## config.mk

```make
export PLATFORM = asap7
export DESIGN_NAME = dffram_port_arbiter
export DESIGN_NICKNAME = d
export VERILOG_FILES = /design/src/rtl/dffram_port_arbiter.sv
export SDC_FILE = /design/constraint.sdc
export NUM_CORES = 1
export LEC_CHECK = 0
export ABC_AREA = 0
export BUFFER_PORTS_ARGS = -buffer_cell BUFx4_ASAP7_75t_R
export CAP_MARGIN = 20
export CORE_ASPECT_RATIO = 0.5
export CORE_UTILIZATION = 40
export CORNER = TC
export DETAILED_ROUTE_END_ITERATION = 10
export PLACE_DENSITY_LB_ADDON = 0.12
export REMOVE_ABC_BUFFERS = 1
export SLEW_MARGIN = 20
export SYNTH_ARGS = -nofsm -noshare
export SYNTH_HDL_FRONTEND = slang
export SYNTH_SLANG_ARGS = --single-unit
```

## constraint.sdc

```tcl
# times in ps, capacitances in fF
create_clock -name CLK -period 275 [get_ports CLK]
set_input_delay 13.75 -clock CLK [delete_from_list [all_inputs] [get_ports CLK]]
set_output_delay 13.75 -clock CLK [all_outputs]
set_load 5 [all_outputs]
```

## src/rtl/dffram_port_arbiter.sv

```systemverilog
// dffram_port_arbiter: shares one byte-writable DFFRAM between a fetch port and a load/store port
module dffram_port_arbiter #(
  parameter int ADDRESS_LENGTH = 11,
  parameter int DATA_LENGTH    = 32
) (
  input  logic                      CLK,
  input  logic                      RST,
  input  logic                      i_req,
  input  logic [ADDRESS_LENGTH-1:0] i_addr,
  output logic                      i_gnt,
  output logic                      i_rvalid,
  output logic [DATA_LENGTH-1:0]    i_rdata,
  input  logic                      d_req,
  input  logic [ADDRESS_LENGTH-1:0] d_addr,
  input  logic [3:0]                d_we,
  input  logic [DATA_LENGTH-1:0]    d_wdata,
  output logic                      d_gnt,
  output logic                      d_rvalid,
  output logic [DATA_LENGTH-1:0]    d_rdata,
  output logic                      ram_EN,
  output logic [3:0]                ram_WE,
  output logic [ADDRESS_LENGTH-1:0] ram_A,
  output logic [DATA_LENGTH-1:0]    ram_Di,
  input  logic [DATA_LENGTH-1:0]    ram_Do,
  output logic                      busy
);
  typedef enum logic [1:0] {IDLE, MEM, RESP} state_t;
  state_t                    state_q, state_d;
  logic                      owner_q, owner_d;
  logic [ADDRESS_LENGTH-1:0] addr_q, addr_d;
  logic [3:0]                we_q, we_d;
  logic [DATA_LENGTH-1:0]    wdata_q, wdata_d;
  logic                      win, gnt, mem_act, resp_act;
  // owner_q: 1 = data port; it is both the current owner and the round-robin history
  always_comb begin
    win      = (state_q != MEM) && !RST;
    i_gnt    = win && i_req && (!d_req || owner_q);
    d_gnt    = win && d_req && (!i_req || !owner_q);
    gnt      = i_gnt || d_gnt;
    state_d  = gnt ? MEM : (state_q == MEM) ? RESP : IDLE;
    owner_d  = gnt ? d_gnt : owner_q;
    addr_d   = d_gnt ? d_addr : i_gnt ? i_addr : addr_q;
    we_d     = d_gnt ? d_we : i_gnt ? 4'b0000 : we_q;
    wdata_d  = d_gnt ? d_wdata : i_gnt ? '0 : wdata_q;
    mem_act  = (state_q == MEM) && !RST;
    resp_act = (state_q == RESP) && !RST;
    ram_EN   = mem_act;
    ram_WE   = mem_act ? we_q : 4'b0000;
    ram_A    = mem_act ? addr_q : '0;
    ram_Di   = mem_act ? wdata_q : '0;
    i_rvalid = resp_act && !owner_q;
    d_rvalid = resp_act && owner_q;
    i_rdata  = i_rvalid ? ram_Do : '0;
    d_rdata  = d_rvalid ? ram_Do : '0;
    busy     = state_q != IDLE;
  end
  always_ff @(posedge CLK) begin
    if (RST) begin
      state_q <= IDLE;
      owner_q <= 1'b1;
      addr_q  <= '0;
      we_q    <= 4'b0000;
      wdata_q <= '0;
    end else begin
      state_q <= state_d;
      owner_q <= owner_d;
      addr_q  <= addr_d;
      we_q    <= we_d;
      wdata_q <= wdata_d;
    end
  end
endmodule

```

# --- Word-level counts from Yosys, hierarchy flattened ---
# Cells that the tools add are included.
totals:
  reg_bits: 50
  inputBits: 94
  output_inout_bits: 117
op_classes:
  eq_ne: 3
  n_mux: 13
  n_reduce_logical: 19
op_table:
  columns: ["op", "n"]
  rows:
  - ["$mux 32", 5]
  - ["$mux 11", 3]
  - ["$mux 4", 3]
  - ["$logic_and 1x1->1", 9]
  - ["$logic_not 1->1", 4]
  - ["$reduce_bool 2->1", 2]
  - ["$logic_or 1x1->1", 3]
  - ["$eq 2x1->1 const B", 1]
  - ["$eq 2x2->1 const B", 1]
  - ["$mux 2", 1]
  - ["$ne 2x1->1 const B", 1]
  - ["$reduce_or 2->1", 1]
  - ["$mux 1", 1]

# --- Depth between registers and ports, before layout ---
# Gate-level depths: netlist (run 1).
logic_depth:
  ltp_word: 6
  mapped_depth: 5

# --- Least setup slack after synthesis (run 1) ---
# Ideal clock, no wire load.
synth_path:
  kind: "register -> output"
  start: "register state_q[1]"
  end: "output port ram_Di[23]"
  t_arrival_ps: 207.8
  required_time_ps: 261.2
  path_slack_ps: 53.5
  stages_incl_launch_ff: 6
  cell_sequence: "DFFHQNx1 -> INVx1 -> OR3x1 -> BUFx3 -> BUFx6f -> NOR2x1"
synth_between:
  elab_chain_cells: 3
synth_lines:
  columns: ["item", "line", "text"]
  rows:
  - ["from (decl)", "28", "state_t state_q, state_d;"]
  - ["from (signal assigned)", "65", "state_q <= state_d;"]
  - ["$eq 2x1->1", "45", "mem_act = (state_q == MEM) && !RST;"]
  - ["$logic_and 1x1->1", "45", null]
  - ["$mux 32", "50", "ram_Di = mem_act ? wdata_q : '0;"]
  - ["to (decl)", "23", "output logic [DATA_LENGTH-1:0] ram_Di,"]
# No other way between the ends.

# --- Worst setup path in the final report (run 1) ---
layout_path:
  start: "register state_q[1]"
  end: "output port ram_Di[21]"
# Same word-level chain as after synthesis.

==> results.json, run 1 <==
{
  "p_per_area_mw_per_mm2": 7140,
  "crit_required_ps": 261,
  "critPathLaunchType": "register",
  "portBuffers": 210,
  "finalWorstSetupSlack_ps": -3.75,
  "cpPeakStageDelay_ps": 62,
  "cp_num_buf_inv": 3,
  "routed_wl_um": 1300,
  "initial_core_util_pct": 42.0,
  "drtAntennaViolNets": 0,
  "numCtsBuffers": 5,
  "cpMaxStageDelayCell": "DFFHQNx1",
  "crit_family": "buffers and inverters",
  "skew_ps": 3.87,
  "cts_num_sinks": 50,
  "vias": 4181,
  "final_util_pct": 75.5,
  "hold_path_class": "input pin to register",
  "period_minus_slack_ps": 279,
  "yosysUniqueCellTypes": 21,
  "final-max-slew-violation-count": 0,
  "detailed_place.area_sq_um": 61.6,
  "tritoncts": "done",
  "crit_chain": "INVx2 -> OR3x2 -> BUFx12 -> NOR2x1 -> BUFx4",
  "max_freq_ghz": 3.59,
  "finalCritPeriodShare_pct": 101,
  "tightestPinTransition_ps": 80.6,
  "grt_pass1_vias": 4202,
  "end_kind": "output pin",
  "dieArea_sq_um": 146,
  "avgViaCountPerCell": 6.22,
  "power.total_mw": 0.511,
  "wl_per_cell_um": 1.93,
  "drc": 0,
  "fp.dieW_um": 16.1,
  "dp_slack_ps": 37.2,
  "area_growth_pct": 79.6,
  "path_clk_slew_ps": 30,
  "hold_viol": 0,
  "slew_headroom_pct": 74.8,
  "place_hpwl_um": 934,
  "cts_root_buffer": "BUFx4",
  "fp.dieH_um": 9.06,
  "crit_type": "register to output pin",
  "grt_max_degree": 39,
  "violations": "setup timing",
  "drive_above_1_share_pct": 67.0,
  "worstPathArrival_ps": 265,
  "final_cells": 672,
  "placementRows": 25,
  "ir_drop_v": 0.00305,
  "holdWs_ps": 0.531,
  "layout.nets": 715,
  "cts_max_path_buffers": 2,
  "rsz0062_at_grt": "yes",
  "htreeDepth": 2,
  "cap_violations": 0,
  "wl_m3_um": 512,
  "clk_latency_ps": 59,
  "status": "finished, violations left",
  "syn_avg_cell_area_sq_um": 0.121,
  "grt_overflow": 0,
  "synth-seq-cells": 50,
  "place_congestion": 0.606,
  "ys_warn_count": 1,
  "diodes": 0,
  "dp.cells": 574,
  "r2r_slack_ps": 27,
  "grt_pass1_wl_um": 1920,
  "core-area_sq_um": 94.8,
  "firstDrtPassIters": 3,
  "leakage_nw": 89.0,
  "m4_length_um": 245,
  "ioPinCount": 211,
  "critPathMaxFanout": 19,
  "grt_usage_pct": 10.3,
  "yosysSeqAreaShare_pct": 36.6,
  "setup_viol": 12,
  "syn_area_sq_um": 39.8,
  "tns_ps": -16.5,
  "design_area_sq_um": 71.5,
  "wl_m2_um": 423,
  "drt_iter0_drc": 49,
  "netlist_instances": 328
}
area by class of cell:
cell class	instances	area (sq um)
Clock buffer	6	0.627
Clock inverter	2	0.204
Fill cell	444	23.2
Inverter	45	2.01
Multi-Input combinational cell	204	20.6
Sequential cell	50	14.6
Tap cell	50	1.46
Timing Repair Buffer	315	32.0
worst paths after layout:
kind,from,cells after the start,endpoint
worst max-delay path,state_q[1],5,ram_Di[21]
worst min register to register,wdata_q[18],2,wdata_q[18]
worst min-delay path,i_addr[5],3,addr_q[5]
worst max register to register,state_q[0],7,wdata_q[1]
per-layer routing:
metal / vias up / track usage [%] / part of all wire [%]
M2: 2077 / 19.2 / 33
M1: 1673 / - / -
M3: 322 / 17.4 / 39
M5: 0 / 5.75 / 8.9
M6: 0 / 0 / 0
M7: - / 0 / 0
M4: 109 / 8.93 / 19
Yosys cell counts:
cell type  count  area (sq um)
OA21x2         2         0.204
NOR2x1        47          4.11
OAI21x1        2         0.233
OR3x1          1        0.0875
NAND2x1        1        0.0875
AND2x2        64          5.60
BUFx3          4         0.350
AO21x1        14          1.22
INVx2          2         0.117
AO21x2         9         0.919
INVx1         43          1.88
AO32x1        36          4.20
NOR2x2         2         0.292
BUFx6f         6         0.875
DFFHQNx1      50          14.6
OA211x2       11          1.28
BUFx5          1         0.117
AND4x2         2         0.233
BUFx2         18          1.31
NOR3x1        10          1.60
AOI211x1       3         0.525
flip-flops by register name, indices dropped and copies added, names as in the netlist:
| name | flops |
|---|---|
| state_q | 2 |
| addr_q | 11 |
| we_q | 4 |
| owner_q | 1 |
| wdata_q | 32 |
power by group:
group / total (mW) / switching, mW / internal [mW]
clock network: 0.119 / 0.0741 / 0.0446
logic: 0.150 / 0.0644 / 0.0855
registers: 0.242 / 0.0103 / 0.232
total: 0.511 / 0.149 / 0.362
cell usage in the layout, fill, tap and decap left out:
cell type,Yosys,routed
INVx2,2,3
BUFx12,0,1
AOI211x1,3,3
OAI21x1,2,2
BUFx6f,6,40
BUFx3,4,15
OA21x2,2,2
BUFx12f,0,1
NOR2x2,2,2
NAND2x1,1,1
AO32x1,36,36
AO21x2,9,9
BUFx2,18,80
OR3x2,0,1
INVx5,0,2
NOR3x1,10,10
BUFx4,0,155
AND2x2,64,64
AND4x2,2,2
OA211x2,11,11
NOR2x1,47,47
INVx1,43,42
DFFHQNx1,50,50
AO21x1,14,14
BUFx4f,0,29
timing repair:
action	CTS	global route
hold endpoints to repair	40	4
cloned	0	4
setup endpoints to repair	113	106
pin swaps	1	2
gates resized for setup	7	106
setup buffers	4	2
hold buffers	76	4
worst reg2reg max path, stage by stage (launching register included):
cell,delay [ps]
DFFHQNx1,68
BUFx3,28
INVx2,10
AO21x2,32
NOR2x2,19
BUFx3,23
BUFx3,26
AO32x1,31
logic make-up after synthesis:
group	synth area share (%)
simple gates	30.2
compound gates	21.6
buf+inv	11.7
flops	36.6
No activity file was read; power rests on OpenSTA's default activity.
==> run 2: changes to the inputs <==
--- a/config.mk
+++ b/config.mk
@@ -14,6 +14,7 @@
 export DETAILED_ROUTE_END_ITERATION = 10
 export PLACE_DENSITY_LB_ADDON = 0.12
 export REMOVE_ABC_BUFFERS = 1
+export SKIP_CTS_REPAIR_TIMING = 1
 export SLEW_MARGIN = 20
 export SYNTH_ARGS = -nofsm -noshare
 export SYNTH_HDL_FRONTEND = slang
==> constraint.sdc (replaced) <==
# times in ps, capacitances in fF
create_clock -name CLK -period 275 [get_ports CLK]
set_input_delay 41.25 -clock CLK [delete_from_list [all_inputs] [get_ports CLK]]
set_output_delay 41.25 -clock CLK [all_outputs]
set_load 5 [all_outputs]
==> run 2 against run 1 <==
  * Register-to-register slack better by 3 ps
  * Global-route usage is 0.84 points lower
  * Largest power group unchanged
  * Clock power is 10% lower
  * Via count is 7.6% lower
  * Die area stayed put
  * Combinational power is 11% lower
  * Hold slack better by 5.8 ps
  * Critical path depth stayed put
  * Critical path type unchanged
  * Final cell count is 12% lower
  * Sequential cell count stayed put
  * The run still ends with setup timing unresolved
  * Routed wire length is 1.1% lower
  * Sequential power hardly changed
==> results.json, run 2 (synthesized netlist as in run 1, its figures left out) <==
{
  "tritoncts": "done",
  "core-area_sq_um": 94.8,
  "crit_type": "register to output pin",
  "largest_reg_flops": 32,
  "worstPathArrival_ps": 269,
  "p_comb_share_pct": 27.7,
  "cts_num_sinks": 50,
  "final_util_pct": 71.2,
  "period_minus_slack_ps": 310,
  "area_growth_pct": 69.4,
  "cts_root_buffer": "BUFx4",
  "rsz0062_at_grt": "yes",
  "final-max-slew-violation-count": 0,
  "final_common_cell": "BUFx4",
  "drive_above_1_share_pct": 62.5,
  "crit_required_ps": 234,
  "grt_overflow": 0,
  "portBuffers": 210,
  "fp.dieH_um": 9.06,
  "pwr-share-seq_pct": 50.2,
  "place_hpwl_um": 932,
  "dieArea_sq_um": 146,
  "drt_iter0_drc": 78,
  "firstDrtPassIters": 4,
  "drtAntennaViolNets": 0,
  "wl_per_cell_um": 2.17,
  "power.total_mw": 0.482,
  "grt_pass1_vias": 3675,
  "finalCritPeriodShare_pct": 113,
  "cap_violations": 0,
  "placementRows": 25,
  "end_kind": "output pin",
  "skew_ps": 3.76,
  "slew_headroom_pct": 71.7,
  "place_congestion": 0.615,
  "cts_max_path_buffers": 2,
  "p_clk_share_pct": 22.1,
  "ir_drop_v": 0.00286,
  "status": "finished, violations left",
  "dp.cells": 576,
  "worstRegToRegCells": 7,
  "vias": 3862,
  "dp_slack_ps": 20.6,
  "diodes": 0,
  "p_per_area_mw_per_mm2": 7140,
  "hold_viol": 0,
  "regMostFlops": "wdata_q",
  "finalWorstSetupSlack_ps": -35.1,
  "detailed_place.area_sq_um": 61.8,
  "grt_pass1_wl_um": 1770,
  "final_cell_mix": "BUFx4, BUFx6f, AND2x2, DFFHQNx1, NOR2x1",
  "drc": 0,
  "critPathMaxFanout": 8,
  "internal-power_mw": 0.341,
  "max_freq_ghz": 3.23,
  "routed_wl_um": 1280,
  "p_sw_share_pct": 29.2,
  "tightestPinTransition_ps": 90.5,
  "avgViaCountPerCell": 6.53,
  "path_clk_slew_ps": 29,
  "numCtsBuffers": 5,
  "htreeDepth": 2,
  "leakage_nw": 89.4,
  "setup_viol": 114,
  "critPathLaunchType": "register",
  "nFillCells": 466,
  "grt_usage_pct": 9.48,
  "fp.dieW_um": 16.1,
  "layout.nets": 635,
  "initial_core_util_pct": 42.0,
  "final_cells": 591,
  "reg.largest.list": "wdata_q x32, addr_q x11, we_q x4",
  "ioPinCount": 211,
  "clk_latency_ps": 57,
  "power_switching_mw": 0.141,
  "grt_max_degree": 38,
  "violations": "setup timing",
  "worstHoldPathCells": 2,
  "hold_path_class": "input pin to register",
  "design_area_sq_um": 67.5
}
## run 2: changes by cell type in the layout (fill, tap and decap cells not counted), sizes merged
cell  before  now
BUF      321  240
## run 2: path summary, 6_finish.rpt
path / start / end / slack (ps)
worst min-delay path: d_wdata[28] / wdata_q[28] / 6
worst min register to register: wdata_q[11] / wdata_q[11] / 71
worst max register to register: state_q[0] / wdata_q[21] / 30
worst max-delay path: state_q[1] / i_rdata[17] / -35
## run 2: cell type report
| type | instances | area, sq um | share of cell area (%) |
|---|---|---|---|
| clock inverters | 2 | 0.175 | 0.259 |
| clock buffers | 5 | 0.510 | 0.756 |
| well taps | 50 | 1.46 | 2.16 |
| repair buffers | 235 | 27.3 | 40.4 |
| flip-flops and latches | 50 | 14.6 | 21.6 |
| multi-input cells | 204 | 21.4 | 31.8 |
| inverters | 45 | 2.04 | 3.02 |
## run 2: worst max-delay path, stage by stage (launching register included)
cell and delay (ps):
DFFHQNx1 64, INVx2 16, AND4x2 56, BUFx6f 30, AND2x2 23, BUFx6f 19
## run 2: metrics by stage
step           setup TNS, ps  hold slack [ps]
4_1_cts                -3763             5.69
3_5_place_dp               0             71.2
6_report               -3045             6.32
5_1_grt                -4009             3.01
3_3_place_gp               0             70.8
2_1_floorplan          -9019             36.9
## run 2: per-layer routing
layer	track usage [%]	routed length [um]	vias to the layer above
M4	9.36	242	113
M6	0	0	0
M2	18.4	444	1926
M5	5.51	109	0
M1	-	-	1512
M7	0	0	-
M3	14.2	489	311
## run 2: power by group through the flow
stage / Clock [mW] / Sequential, mW / Combinational (mW)
2_1_floorplan: 0 / 0.252 / 0.0593
3_3_place_gp: 0 / 0.251 / 0.125
3_5_place_dp: 0 / 0.252 / 0.125
4_1_cts: 0.109 / 0.242 / 0.125
5_1_grt: 0.114 / 0.243 / 0.139
6_report: 0.107 / 0.242 / 0.133
